File: config.mk
export PLATFORM = asap7
export DESIGN_NAME = nn_infer_sched_flat
export DESIGN_NICKNAME = d
export VERILOG_FILES = /design/src/rtl/nn_infer_sched_pkg.sv /design/src/rtl/nn_infer_sched_if.sv /design/src/rtl/nn_infer_sched_ybank.sv /design/src/rtl/nn_infer_sched.sv /design/src/flat_wrapper.sv
export SDC_FILE = /design/constraint.sdc
export NUM_CORES = 1
export LEC_CHECK = 0
export BUFFER_PORTS_ARGS = -buffer_cell BUFx2_ASAP7_75t_R
export CAP_MARGIN = 20
export CORE_ASPECT_RATIO = 0.8
export CORE_MARGIN = 1
export CORE_UTILIZATION = 40
export CORNER = TC
export CTS_CLUSTER_DIAMETER = 20
export CTS_CLUSTER_SIZE = 28
export DETAILED_ROUTE_END_ITERATION = 8
export PLACE_DENSITY = 0.66
export SLEW_MARGIN = 5
export SYNTH_ARGS = -nofsm -noshare
export SYNTH_HDL_FRONTEND = slang
export SYNTH_HIERARCHICAL = 1
export SYNTH_MINIMUM_KEEP_SIZE = 0
export SYNTH_SLANG_ARGS = --single-unit
File: constraint.sdc
# times in ps, capacitances in fF
create_clock -name clk -period 270 [get_ports clk]
set_clock_uncertainty 5 [all_clocks]
set_input_delay 27 -clock clk [delete_from_list [all_inputs] [get_ports clk]]
set_output_delay 27 -clock clk [all_outputs]
set_load 10 [all_outputs]
File: src/rtl/nn_infer_sched_pkg.sv
// Shared constants, state encodings and the output clamp for the 9-2-9 inference sequencer.
package nn_pkg;

    localparam int N_IN  = 9;
    localparam int N_OUT = 9;
    localparam int W     = 20;

    localparam logic signed [W-1:0] ONE = 20'sh10000;

    localparam logic [1:0] S_IDLE = 2'd0;
    localparam logic [1:0] S_HID  = 2'd1;
    localparam logic [1:0] S_OUT  = 2'd2;
    localparam logic [1:0] S_DONE = 2'd3;

    // One row of the output-neuron ROM selected by dp_sel.
    typedef struct packed {
        logic signed [W-1:0] wn_1;
        logic signed [W-1:0] wn_2;
        logic signed [W-1:0] b_neuron;
    } wrom_entry_t;

    function automatic logic signed [W-1:0] clamp_unit(input logic signed [W-1:0] v);
        if (v < 0)
            return '0;
        else if (v > ONE)
            return ONE;
        else
            return v;
    endfunction

endpackage

File: src/rtl/nn_infer_sched_if.sv
// Input-vector and output-frame handshakes of the inference sequencer.
interface nn_infer_sched_if;
    import nn_pkg::*;

    logic                 in_valid;
    logic                 in_ready;
    logic [N_IN-1:0]      x;
    logic                 out_valid;
    logic                 out_ready;
    logic [N_OUT*W-1:0]   y_flat;

    modport master (
        output in_valid, x, out_ready,
        input  in_ready, out_valid, y_flat
    );

    modport slave (
        input  in_valid, x, out_ready,
        output in_ready, out_valid, y_flat
    );

endinterface

File: src/rtl/nn_infer_sched_ybank.sv
// Result bank: clamps the shared sigmoid output into slot cap_idx and tracks range errors.
module nn_infer_sched_ybank
    import nn_pkg::*;
(
    input  logic                  clk,
    input  logic                  rst_n,
    input  logic                  cap_en,
    input  logic [3:0]            cap_idx,
    input  logic signed [W-1:0]   dp_sig,
    input  logic                  clr_err,
    output logic [N_OUT*W-1:0]    y_flat,
    output logic                  range_err
);

    logic signed [W-1:0] y_q [N_OUT];
    logic signed [W-1:0] y_d [N_OUT];
    logic                range_err_q, range_err_d;
    logic signed [W-1:0] sig_clamped;

    assign sig_clamped = clamp_unit(dp_sig);

    always_comb begin
        y_d = y_q;
        range_err_d = range_err_q;
        if (clr_err)
            range_err_d = 1'b0;
        if (cap_en) begin
            y_d[cap_idx] = sig_clamped;
            if (sig_clamped != dp_sig)
                range_err_d = 1'b1;
        end
    end

    always_ff @(posedge clk or negedge rst_n) begin
        if (!rst_n) begin
            for (int k = 0; k < N_OUT; k++)
                y_q[k] <= '0;
            range_err_q <= 1'b0;
        end else begin
            y_q         <= y_d;
            range_err_q <= range_err_d;
        end
    end

    always_comb begin
        y_flat = '0;
        for (int k = 0; k < N_OUT; k++)
            y_flat[k*W +: W] = y_q[k];
    end

    assign range_err = range_err_q;

endmodule

File: src/rtl/nn_infer_sched.sv
// Sequencer for one inference: latch X, let the hidden layer settle, then walk the
// shared output neuron through indices 0..N_OUT-1 and present the clamped frame.
//   state  | meaning
//   S_IDLE | ready for a new X
//   S_HID  | X held, hidden layer settling
//   S_OUT  | stepping dp_sel through output slots, capturing on each slot's last cycle
//   S_DONE | frame valid, waiting for out_ready
module nn_infer_sched
    import nn_pkg::*;
#(
    parameter int HID_CYCLES = 4,
    parameter int OUT_CYCLES = 2
) (
    input  logic                  clk,
    input  logic                  rst_n,
    nn_infer_sched_if.slave       bus,
    output logic [N_IN-1:0]       dp_x,
    output logic [3:0]            dp_sel,
    input  logic signed [W-1:0]   dp_sig,
    output logic                  range_err,
    output logic                  busy
);

    localparam int MAX_CYC = (HID_CYCLES > OUT_CYCLES) ? HID_CYCLES : OUT_CYCLES;
    localparam int CNT_W   = $clog2(MAX_CYC) + 1;

    logic [1:0]        state_q, state_d;
    logic [CNT_W-1:0]  wait_cnt_q, wait_cnt_d;
    logic [3:0]        sel_q, sel_d;
    logic [N_IN-1:0]   dp_x_q, dp_x_d;
    logic              cap_en;
    logic              accept;

    always_comb begin
        state_d    = state_q;
        wait_cnt_d = wait_cnt_q;
        sel_d      = sel_q;
        dp_x_d     = dp_x_q;
        cap_en     = 1'b0;
        accept     = 1'b0;
        case (state_q)
            S_IDLE: begin
                if (bus.in_valid) begin
                    accept     = 1'b1;
                    dp_x_d     = bus.x;
                    wait_cnt_d = '0;
                    state_d    = S_HID;
                end
            end
            S_HID: begin
                if (wait_cnt_q == CNT_W'(HID_CYCLES - 1)) begin
                    sel_d      = '0;
                    wait_cnt_d = '0;
                    state_d    = S_OUT;
                end else begin
                    wait_cnt_d = wait_cnt_q + CNT_W'(1);
                end
            end
            S_OUT: begin
                if (wait_cnt_q == CNT_W'(OUT_CYCLES - 1)) begin
                    cap_en = 1'b1;
                    if (sel_q == 4'(N_OUT - 1)) begin
                        state_d = S_DONE;
                    end else begin
                        sel_d      = sel_q + 4'd1;
                        wait_cnt_d = '0;
                    end
                end else begin
                    wait_cnt_d = wait_cnt_q + CNT_W'(1);
                end
            end
            S_DONE: begin
                if (bus.out_ready)
                    state_d = S_IDLE;
            end
            default: state_d = S_IDLE;
        endcase
    end

    always_ff @(posedge clk or negedge rst_n) begin
        if (!rst_n) begin
            state_q    <= S_IDLE;
            wait_cnt_q <= '0;
            sel_q      <= '0;
            dp_x_q     <= '0;
        end else begin
            state_q    <= state_d;
            wait_cnt_q <= wait_cnt_d;
            sel_q      <= sel_d;
            dp_x_q     <= dp_x_d;
        end
    end

    nn_infer_sched_ybank u_ybank (
        .clk       (clk),
        .rst_n     (rst_n),
        .cap_en    (cap_en),
        .cap_idx   (sel_q),
        .dp_sig    (dp_sig),
        .clr_err   (accept),
        .y_flat    (bus.y_flat),
        .range_err (range_err)
    );

    assign bus.in_ready  = (state_q == S_IDLE);
    assign bus.out_valid = (state_q == S_DONE);
    assign busy          = (state_q != S_IDLE);
    assign dp_x          = dp_x_q;
    assign dp_sel        = sel_q;

endmodule
File: src/flat_wrapper.sv
// flat-port wrapper written by rule: the top's interface ports become plain ports
module nn_infer_sched_flat import nn_pkg::*;
#(
    parameter int HID_CYCLES = 4,
    parameter int OUT_CYCLES = 2
)
  (clk, rst_n, dp_x, dp_sel, dp_sig, range_err, busy, bus_in_valid, bus_x, bus_out_ready, bus_in_ready, bus_out_valid, bus_y_flat);
  nn_infer_sched_if bus_i ();
  input  logic clk;
  input  logic rst_n;
  output logic [N_IN-1:0] dp_x;
  output logic [3:0] dp_sel;
  input  logic signed [W-1:0] dp_sig;
  output logic range_err;
  output logic busy;
  input wire logic [$bits(bus_i.in_valid)-1:0] bus_in_valid;
  input wire logic [$bits(bus_i.x)-1:0] bus_x;
  input wire logic [$bits(bus_i.out_ready)-1:0] bus_out_ready;
  output wire logic [$bits(bus_i.in_ready)-1:0] bus_in_ready;
  output wire logic [$bits(bus_i.out_valid)-1:0] bus_out_valid;
  output wire logic [$bits(bus_i.y_flat)-1:0] bus_y_flat;
  assign bus_i.in_valid = bus_in_valid;
  assign bus_i.x = bus_x;
  assign bus_i.out_ready = bus_out_ready;
  assign bus_in_ready = bus_i.in_ready;
  assign bus_out_valid = bus_i.out_valid;
  assign bus_y_flat = bus_i.y_flat;
  nn_infer_sched #(.HID_CYCLES(HID_CYCLES), .OUT_CYCLES(OUT_CYCLES)) u_core (.clk(clk), .rst_n(rst_n), .bus(bus_i), .dp_x(dp_x), .dp_sel(dp_sel), .dp_sig(dp_sig), .range_err(range_err), .busy(busy));
endmodule
==> out/qor.txt, run 1 <==
flop and latch count out of synthesis -> 172
count of cell types in the netlist -> 38
proportion of layout cells with a drive suffix above 1 -> 34.97%
area enclosed by the die boundary -> 372.0 um2
filler cell count -> 1,545
gate count after technology mapping -> 833
floorplan core area -> 291.5 um2
area taken by flip-flops and latches -> 65.20 um2
type of the worst min-delay path -> input port to flop
count of inserted antenna diode cells -> 0
maximum fanout along the worst path -> 18
Placer Congestion -> 0.5618
count of buffering cells on the critical path with inverters included -> 3
sort of element at the start of the critical path -> flop
HPWL reported at the end of detailed placement -> 2.127 mm
Detailed Route WL -> 3.003 mm
clock-pin slew of the registers on the worst-case setup and hold paths -> 20 ps
warning count from the yosys run -> 34
type of element capturing the critical path -> flop
Least-Margin Pin Slew -> 230.0 ps
area of all placed cells without fillers -> 158.2 um2
Worst R2R Path Depth -> 7
global routing usage summed across all routing layers -> 9.503%
critical path's largest stage delay -> 63 ps
Final Setup Violations -> 155
final critical-path required period -> 285.5 ps
leading cell types by count after synthesis -> 179 x INVx1, 172 x DFFASRHQNx1, 167 x NOR2x1
Critical Path AT -> 358 ps
detailed-route wire length per cell -> 2.121 um
mean instance size in the synthesized netlist -> 0.1433 um2
Maximum Capacitance Violations -> 0
H-tree level count -> 4
pwr dens -> 13,190 nW/um2
first-pass iteration count of the detailed router -> 4
sequential-to-total area share from yosys stat -> 54.61%
DRC errors left -> 0
cells traversed along the worst timing path -> BUFx3 > INVx8 > AND5x1 > AND4x2 > BUFx12f > NOR2x1 > AO21x2
Max stage delay cell, worst path -> DFFASRHQNx1
count leader, synth -> INVx1
Top Family by Delay on Critical Path -> simple AND/OR/NAND/NOR gates
largest area contributor in the netlist -> DFFASRHQNx1
number of sinks on the clock net -> 172
fmax -> 3502 MHz
total vias in the final route -> 8,920
cell count after placement -> 1,319
post-synthesis cell area -> 119.4 um2
ports placed on the boundary -> 230
via/cell ratio -> 6.299
maximum number of pins on one net before global-route repair -> 46
placed cell area -> 143.8 um2
latest clock arrival within the worst-skew pair -> 86 ps
global-route wire length before repair -> 4.414 mm
cell chosen for the clock root -> BUFx4
clock tree from TritonCTS -> built
portion of synthesized cell area occupied by the leading cell type -> 54.61%
Die Height -> 17.45 um
Final #Nets -> 1,324
share of the cycle needed by the critical path after routing -> 105.7%
die span in x -> 21.32 um
growth of design area from synthesis to finish -> 32.48%
post-route non-filler standard cell count -> 1,416
leading register cell type out of synthesis -> DFFASRHQNx1
tightest slew margin relative to the limit -> 28.12%
final hold viol count -> 0
Min-Delay Path Depth -> 4
category of the critical setup timing path -> flop to flop
CTS Buf Count -> 17
leak pwr -> 132.0 nW
Critical Path RT -> 342 ps
starting density of the core -> 40.96%
Synth area leaders -> DFFASRHQNx1 55%, NOR2x1 12%, AO21x1 9.6%
Pins Over Slew Limit -> 0
number of global-route vias before repair -> 7,932
post-route setup slack -> -15.51 ps
Post-DRT Antenna Nets -> 0
area taken by multi-input logic gates -> 40.58 um2
grt total ovfl -> 0
clock buffer depth -> 2
VDD IR-drop max -> 5.222 mV
Placement Rows -> 56
post-synthesis async set-or-reset flop share -> 100.0%
outcome -> complete, but fails checks
setup repair after global routing missed its margin -> yes
violated checks -> negative setup slack
number of buffers inserted by port buffering -> 202
DRT iter0 DRCs -> 263
logic depth of the worst setup path including buffers -> 7
TNS Setup -> -1466 ps
==> cells in the final DEF, fill, tap and decap left out, drive strengths merged <==
| cell | n |
|---|---|
| BUF | 330 |
| INV | 193 |
| DFFASRHQN | 172 |
| TIEHI | 172 |
| AO21 | 169 |
| NOR2 | 169 |
| TIELO | 27 |
| AND3 | 20 |
| AND4 | 8 |
| AND5 | 6 |
| AND2 | 6 |
| NAND2 | 5 |
| OR3 | 5 |
| AO221 | 5 |
| CKINVDC | 3 |
| OA21 | 2 |
| AO22 | 2 |
| OA211 | 2 |
| OR4 | 2 |
| OR5 | 2 |
| MAJ | 1 |
| OAI22 | 1 |
| OR2 | 1 |
| AOI21 | 1 |
==> flip-flops by register name (all words and copies together) (netlist names) <==
| name | count |
|---|---|
| u_core/u_ybank/range_err | 1 |
| u_core/state_q | 2 |
| u_core/dp_x | 9 |
| u_core/u_ybank/y_flat | 153 |
| u_core/dp_sel | 4 |
| u_core/wait_cnt_q | 3 |
==> what timing repair did <==
action	CTS	global route
pin swaps	3	4
endpoints found under the hold margin	107	7
gates cloned	8	8
setup endpoints to repair	157	159
resized for setup	40	53
hold buffers	41	3
setup buffers	4	1
==> metrics by stage <==
step	hold WS (ps)	setup slack [ps]	utilization (%)	total power [W]
detailed placement	37.43	-19.74	49.34	0.001371
CTS	0.5818	-9.228	53.14	0.002074
floorplan	0.8373	-24.86	-	0.001237
finish	4.099	-15.51	54.27	0.002087
global placement	37.86	-16.45	49.34	0.001367
global route	0.4743	-21.24	54.27	0.002149
==> metal layers <==
layer / track usage, % / vias up / routed length [um]
M4: 3.205 / 152 / 322
M5: 2.807 / 0 / 126
M6: 0 / 0 / 0
M1: - / 3240 / -
M3: 18.37 / 674 / 1417
M2: 22.47 / 4854 / 1136
M7: 0 / - / 0
==> tightest hold or removal path: cells and delay by family <==
family / cells / cell delay, ps
buffers and inverters: 2 / 33
AO/OA/AOI/OAI: 2 / 50
==> worst paths after layout <==
check,slack [ps],to,start
hold / removal,4,u_core/u_ybank/y_flat[96],dp_sig[19]
hold reg to reg,70,u_core/u_ybank/y_flat[22],u_core/u_ybank/y_flat[22]
min in group asynchronous,6,u_core/u_ybank/y_flat[29],rst_n
setup / recovery,-16,u_core/u_ybank/y_flat[9],u_core/state_q[1]
max in group asynchronous,149,u_core/dp_x[3],rst_n
setup reg to reg,-16,u_core/u_ybank/y_flat[9],u_core/state_q[1]
==> cell families (layout without fill, tap and decap cells) <==
kind of cell	after synthesis	count (layout)	synth area share, %
flip-flops	172	172	54.61
other	3	199	0.1099
AND/OR/NAND/NOR	223	224	17.54
adder cells (fa/ha/maj)	1	1	0.1221
buffers and inverters	252	526	13.31
AO/OA/AOI/OAI	182	182	14.31
==> power by group <==
group          switching (W)  internal, W
clock               0.000332     0.000320
sequential         0.0000559     0.000566
combinational       0.000527     0.000286
==> cell type report <==
type	count	share of cell area, %
tie cells	199	5.503
clock inverters	13	1.346
repair buffers	311	16.64
clock buffers	19	2.369
flip-flops and latches	172	41.22
inverters	183	5.208
well taps	112	2.065
multi-input cells	407	25.65
Power figures use the tool's default switching activity.
==> run 2: changes to the inputs <==
==> constraint.sdc (replaced) <==
# times in ps, capacitances in fF
create_clock -name clk -period 270 [get_ports clk]
set_clock_uncertainty 5 [all_clocks]
set_input_delay 13.5 -clock clk [delete_from_list [all_inputs] [get_ports clk]]
set_output_delay 13.5 -clock clk [all_outputs]
set_load 10 [all_outputs]
==> run 2 against run 1 <==
  * The run still ends with negative setup slack unresolved
  * Critical path type unchanged
  * First-iteration DRC count is 43% lower
  * Hold slack got worse by 2.1 ps
  * Fmax rose by 0.14%
  * Sequential cell count stayed put
  * Final cell count rose by 1.7%
  * Final area up 1.5%
  * Critical endpoint is now u_core/u_ybank/y_flat[141]
==> out/qor.txt, run 2 (synthesis results as in run 1) <==
leading cell types in the layout, fill and taps excluded -> 275 x BUFx2, 176 x INVx1, 172 x DFFASRHQNx1, 172 x TIEHIx1, 131 x AO21x1
area enclosed by the die boundary -> 372.0 um2 (unchanged)
DRT iter0 DRCs -> 149 (-43%)
number of sinks on the clock net -> 172 (unchanged)
pwr dens -> 12,940 nW/um2 (-1.9%)
area of all placed cells without fillers -> 160.5 um2 (+1.5%)
Post-DRT Antenna Nets -> 0 (unchanged)
count of inserted antenna diode cells -> 0 (unchanged)
startpoint of the most critical register-to-register path -> u_core/state_q[1]
Maximum Capacitance Violations -> 0 (unchanged)
detailed-route wire length per cell -> 2.055 um (-3.1%)
post-route setup slack -> -15.11 ps (+0.4010 ps)
capture point of the critical path -> u_core/u_ybank/y_flat[141]
type of the worst min-delay path -> input port to flop
area taken by flip-flops and latches -> 65.20 um2 (unchanged)
DRC errors left -> 0 (unchanged)
final critical-path required period -> 285.1 ps (-0.4010 ps)
first-pass iteration count of the detailed router -> 4 (unchanged)
maximum fanout along the worst path -> 8 (-10)
Critical Path AT -> 357 ps (about the same)
Placement Rows -> 56 (unchanged)
cell chosen for the clock root -> BUFx4
floorplan core area -> 291.5 um2 (unchanged)
outcome -> complete, but fails checks
Worst R2R Path Depth -> 8 (+1)
Least-Margin Pin Slew -> 241.5 ps (+11.48 ps)
HPWL reported at the end of detailed placement -> 2.078 mm (-2.3%)
Placer Congestion -> 0.5698 (+1.4%)
filler cell count -> 1,533 (-0.78%)
flip-flop count of the largest register after layout -> 153 (unchanged)
starting density of the core -> 40.96% (unchanged)
post-route non-filler standard cell count -> 1,440 (+1.7%)
global routing usage summed across all routing layers -> 9.423% (-0.080 points)
clock-pin slew of the registers on the worst-case setup and hold paths -> 20 ps (about the same)
global-route wire length before repair -> 4.403 mm (-0.25%)
number of buffers inserted by port buffering -> 202 (unchanged)
cell count after placement -> 1,313 (-0.45%)
ports placed on the boundary -> 230 (unchanged)
clock tree from TritonCTS -> built
Critical Path RT -> 342 ps (about the same)
setup repair after global routing missed its margin -> yes
Final Setup Violations -> 118 (-24%)
category of the critical setup timing path -> flop to flop
number of global-route vias before repair -> 8,126 (+2.4%)
type of element capturing the critical path -> flop
share of the cycle needed by the critical path after routing -> 105.6% (-0.15 points)
grt total ovfl -> 0 (unchanged)
growth of design area from synthesis to finish -> 34.42%
Detailed Route WL -> 2.959 mm (-1.5%)
violated checks -> negative setup slack
maximum number of pins on one net before global-route repair -> 52 (+13%)
sort of element at the start of the critical path -> flop
proportion of layout cells with a drive suffix above 1 -> 36.30% (+1.3 points)
Die Height -> 17.45 um (unchanged)
clock buffer depth -> 2 (unchanged)
Final #Nets -> 1,348 (+1.8%)
via/cell ratio -> 6.235 (-1.0%)
setup slack on the worst flop-to-flop path -> -15 ps (about the same)
H-tree level count -> 4 (unchanged)
leak pwr -> 135.6 nW (+2.8%)
Worst Hold Margin -> 2.023 ps (-2.076 ps)
fmax -> 3507 MHz (+0.14%)
latest clock arrival within the worst-skew pair -> 85 ps (about the same)
final hold viol count -> 0 (unchanged)
tightest slew margin relative to the limit -> 24.53% (-3.6 points)
placed cell area -> 143.3 um2 (-0.37%)
total vias in the final route -> 8,979 (+0.66%)
Worst Setup Slack post-DPL -> -19.96 ps (-0.2221 ps)
crit path launch -> u_core/state_q[1]
Post-Route Utilization -> 55.06% (+0.80 points)
Pins Over Slew Limit -> 0 (unchanged)
commonest non-fill, non-tap cell in the layout -> BUFx2
CTS Buf Count -> 17 (unchanged)
VDD IR-drop max -> 5.035 mV (-3.6%)
die span in x -> 21.32 um (unchanged)
endpoint of the worst register-to-register path -> u_core/u_ybank/y_flat[141]
area taken by multi-input logic gates -> 40.85 um2 (+0.68%)
[run 2: worst min path at each step]
stage | start | cells after the start | slack, ps | endpoint
5_1_grt | dp_sig[4] | 4 | 0.3 | u_core/u_ybank/y_flat[64]
3_3_place_gp | rst_n | 1 | 30 | u_core/u_ybank/y_flat[150]
2_1_floorplan | rst_n | 0 | -13 | u_core/dp_sel[0]
3_5_place_dp | rst_n | 1 | 31 | u_core/u_ybank/y_flat[147]
4_1_cts | dp_sig[4] | 4 | 0.8 | u_core/u_ybank/y_flat[144]
6_report | dp_sig[4] | 4 | 2 | u_core/u_ybank/y_flat[64]
[run 2: metal layers]
metal | track usage, % | vias to the layer above | wire [um]
M4 | 3.101 | 145 | 294
M3 | 18.81 | 617 | 1421
M7 | 0 | - | 0
M2 | 21.67 | 4929 | 1113
M6 | 0 | 0 | 0
M5 | 2.740 | 0 | 129
M1 | - | 3288 | -
[run 2: power by group]
part	internal [W]	leakage (nW)	total [W]	switching, W
logic	0.000291	103	0.000820	0.000529
clock network	0.000331	7.21	0.000634	0.000304
registers	0.000567	25.2	0.000623	0.0000559
[run 2: metrics by stage]
step           total power [W]  setup TNS (ps)
3_5_place_dp          0.001370           -1633
3_3_place_gp          0.001367           -1060
5_1_grt               0.002135           -1601
4_1_cts               0.002060          -726.4
2_1_floorplan         0.001237           -2936
6_report              0.002077           -1013
[run 2: repair_timing]
item | in CTS | in global routing
hold buffers | 74 | 0
pin swaps | 2 | 4
setup buffers | 1 | 8
gates resized for setup | 36 | 54
hold endpoints to repair | 234 | 0
gates cloned | 6 | 7
endpoints found under the setup margin | 156 | 155
[run 2: area by class of cell]
| type | instances | area share [%] |
|---|---|---|
| Clock buffer | 23 | 2.580 |
| Multi-Input combinational cell | 407 | 25.45 |
| Tie cell | 199 | 5.423 |
| Sequential cell | 172 | 40.62 |
| Timing Repair Buffer | 335 | 17.91 |
| Inverter | 183 | 5.114 |
| Tap cell | 112 | 2.035 |
| Clock inverter | 9 | 0.8539 |
[run 2: worst max-delay path, cell delays in order, from the launching register on]
cell and delay, ps:
DFFASRHQNx1 67, BUFx6f 27, INVx8 8, AND5x2 37, BUFx6f 22, AND5x2 42
BUFx6f 29, NOR2x1 12, AO21x1 24
==> run 3: changes to the inputs <==
Settings changed: ABC_AREA set to 1.
==> run 3 against run 2 <==
  * The run still ends with negative setup slack unresolved
  * Final area grew 11%
  * Critical path type unchanged
  * Clock-buffer cell count is the same
  * Critical endpoint is now u_core/u_ybank/y_flat[120]
  * Hold slack gained 4.8 ps
==> out/qor.txt, run 3 <==
outcome -> complete, but fails checks
violated checks -> negative setup slack
area enclosed by the die boundary -> 387.3 um2 (+4.1%)
Detailed Route WL -> 3.132 mm (+5.8%)
Maximum Capacitance Violations -> 0 (unchanged)
wire length on M2 -> 1.217 mm (+9.3%)
proportion of layout cells with a drive suffix above 1 -> 38.78% (+2.5 points)
flip-flop count of the largest register after layout -> 153 (unchanged)
leak pwr -> 169.0 nW (+25%)
HPWL reported at the end of detailed placement -> 2.255 mm (+8.5%)
clock-pin slew of the registers on the worst-case setup and hold paths -> 17 ps (-3 ps)
DRC errors left -> 0 (unchanged)
hold path startpoint -> bus_out_ready
Worst Hold Margin -> 6.821 ps (+4.798 ps)
startpoint of the most critical register-to-register path -> u_core/state_q[1]
grt total ovfl -> 0 (unchanged)
detailed-route wire length per cell -> 2.025 um (-1.5%)
count of cell types in the netlist -> 26 (-32%)
Final #Nets -> 1,451 (+7.6%)
tightest slew margin relative to the limit -> 35.92% (+11 points)
flop and latch count out of synthesis -> 172 (unchanged)
leading register cell type out of synthesis -> DFFASRHQNx1
largest area contributor in the netlist -> DFFASRHQNx1
fmax -> 3566 MHz (+1.7%)
sequential-to-total area share from yosys stat -> 52.21% (-2.4 points)
first-pass iteration count of the detailed router -> 4 (unchanged)
Post-Route Utilization -> 57.60% (+2.5 points)
global-route wire length before repair -> 4.686 mm (+6.4%)
share of the cycle needed by the critical path after routing -> 103.9% (-1.7 points)
CTS Buf Count -> 17 (unchanged)
Synth area leaders -> DFFASRHQNx1 52%, AOI21x1 14%, NOR2x1 13%
VDD IR-drop max -> 7.839 mV (+56%)
capture point of the critical path -> u_core/u_ybank/y_flat[120]
setup repair after global routing missed its margin -> yes
cell count after placement -> 1,406 (+7.1%)
portion of synthesized cell area occupied by the leading cell type -> 52.21% (-2.4 points)
maximum fanout along the worst path -> 29 (+21)
category of the critical setup timing path -> flop to flop
number of global-route vias before repair -> 8,459 (+4.1%)
Critical Path RT -> 328 ps (-14 ps)
M4 Wirelength -> 341 um (+16%)
commonest non-fill, non-tap cell in the layout -> BUFx2
type of element capturing the critical path -> flop
routed wire length on M3 -> 1.470 mm (+3.4%)
Post-DRT Antenna Nets -> 0 (unchanged)
Final Setup Violations -> 102 (-14%)
cell chosen for the clock root -> BUFx4
DRT iter0 DRCs -> 154 (+3.4%)
pwr dens -> 21,080 nW/um2 (+63%)
crit path launch -> u_core/state_q[1]
maximum number of pins on one net before global-route repair -> 43 (-17%)
number of sinks on the clock net -> 172 (unchanged)
count leader, synth -> NOR2x1
growth of design area from synthesis to finish -> 42.34%
ports placed on the boundary -> 230 (unchanged)
Pins Over Slew Limit -> 0 (unchanged)
clock tree from TritonCTS -> built
global routing usage summed across all routing layers -> 9.718% (+0.29 points)
count of inserted antenna diode cells -> 0 (unchanged)
clock buffer depth -> 2 (unchanged)
post-synthesis cell area -> 124.9 um2 (+4.6%)
post-route non-filler standard cell count -> 1,547 (+7.4%)
Placer Congestion -> 0.5539 (-2.8%)
type of the worst min-delay path -> input port to flop
mean instance size in the synthesized netlist -> 0.1427 um2 (-0.42%)
Worst Setup Slack post-DPL -> -5.077 ps (+14.89 ps)
die span in x -> 21.76 um (+2.1%)
Die Height -> 17.80 um (+2.0%)
post-synthesis async set-or-reset flop share -> 100.0% (unchanged)
warning count from the yosys run -> 34 (unchanged)
final hold viol count -> 0 (unchanged)
final critical-path required period -> 280.4 ps (-4.673 ps)
gate count after technology mapping -> 875 (+5.0%)
via/cell ratio -> 6.114 (-1.9%)
sort of element at the start of the critical path -> flop
leading cell types by count after synthesis -> 183 x NOR2x1, 176 x INVx1, 172 x DFFASRHQNx1
setup slack on the worst flop-to-flop path -> -10 ps (+5 ps)
leading cell types in the layout, fill and taps excluded -> 277 x BUFx2, 172 x INVx1, 172 x DFFASRHQNx1, 172 x TIEHIx1, 152 x AOI21x1
post-route setup slack -> -10.44 ps (+4.673 ps)
floorplan core area -> 308.7 um2 (+5.9%)
total vias in the final route -> 9,459 (+5.3%)
Least-Margin Pin Slew -> 205.1 ps (-36.44 ps)
Placement Rows -> 58 (+3.6%)
endpoint of the worst register-to-register path -> u_core/u_ybank/y_flat[120]
latest clock arrival within the worst-skew pair -> 85 ps (about the same)
top layer reached by signal wires -> M5
number of buffers inserted by port buffering -> 202 (unchanged)
Critical Path AT -> 339 ps (-18 ps)
Worst R2R Path Depth -> 8 (unchanged)
H-tree level count -> 4 (unchanged)
starting density of the core -> 40.46% (-0.50 points)
==> run 3: cell count changes in the layout (fill, tap and decap cells not counted), sizes merged, moves of 6 or more <==
cell	delta
OA21	+8
AND5	-6
OAI21	+12
NOR2	+18
AOI21	+151
AND4	-7
NAND3	+7
NAND2	+48
BUF	+59
AND3	-14
AO21	-155
==> run 3: layer usage <==
| metal | up-vias | global-route usage, % |
|---|---|---|
| M7 | - | 0 |
| M6 | 0 | 0 |
| M5 | 0 | 2.454 |
| M4 | 147 | 3.896 |
| M3 | 574 | 18.25 |
| M2 | 5259 | 23.44 |
| M1 | 3479 | - |
==> run 3: kinds of logic (layout without fill, tap and decap cells) <==
kind of cell           count (synthesis)  in the layout  synth area share (%)
AOI/OAI and AO/OA                    189            189                 17.23
buffers and inverters                247            607                 10.62
DFF                                  172            172                 52.21
other                                  3            199                0.1051
and+or+nand+nor                      264            264                 19.83
==> run 3: layout make-up <==
| class | instances | area (um2) |
|---|---|---|
| Tie cell | 199 | 8.704 |
| Tap cell | 116 | 3.383 |
| Multi-Input combinational cell | 453 | 51.72 |
| Clock inverter | 9 | 0.8602 |
| Sequential cell | 172 | 65.20 |
| Clock buffer | 23 | 4.564 |
| Fill cell | 1594 | 130.9 |
| Timing Repair Buffer | 394 | 35.17 |
| Inverter | 181 | 8.179 |
==> run 3: worst min-delay path by stage <==
stage	end	cells past startpoint	slack [ps]
CTS	u_core/u_ybank/range_err	5	2
global route	u_core/dp_x[4]	6	4
floorplan	u_core/dp_sel[0]	0	-13
detailed placement	u_core/u_ybank/y_flat[48]	1	26
global placement	u_core/u_ybank/y_flat[48]	1	26
finish	u_core/state_q[0]	8	7
==> run 3: metrics by stage <==
stage / total power [W] / area (um2) / setup TNS [ps]
after floorplan: 0.002643 / 139.2 / -2152
after global placement: 0.002979 / 158.6 / -27.33
after detailed placement: 0.002987 / 158.6 / -79.56
after CTS: 0.003722 / 171.5 / -37.70
after global routing: 0.003856 / 177.8 / -1189
final: 0.003748 / 177.8 / -449.7
==> run 3: report_power, final <==
part	switching (W)	total [W]	internal [W]	leakage, nW
sequential	0.0000729	0.00108	0.00100	33.6
clock	0.000303	0.000669	0.000366	7.85
combinational	0.00142	0.00200	0.000586	128
total	0.00179	0.00375	0.00195	169
==> run 3: timing repair <==
action | CTS | global route
cloned | 2 | 2
hold buffers | 79 | 1
endpoints found under the hold margin | 322 | 1
pin swaps | 3 | 7
resized for setup | 24 | 68
setup buffers | 4 | 21
endpoints found under the setup margin | 22 | 154
==> run 3: worst max-delay path: stages (launching register included) <==
cell,delay [ps]
DFFASRHQNx1,64
BUFx3,27
INVx5,8
NAND2x2,10
NOR2x2,22
AND3x2,40
BUFx16f,27
NOR2x1,21
AOI21x1,16
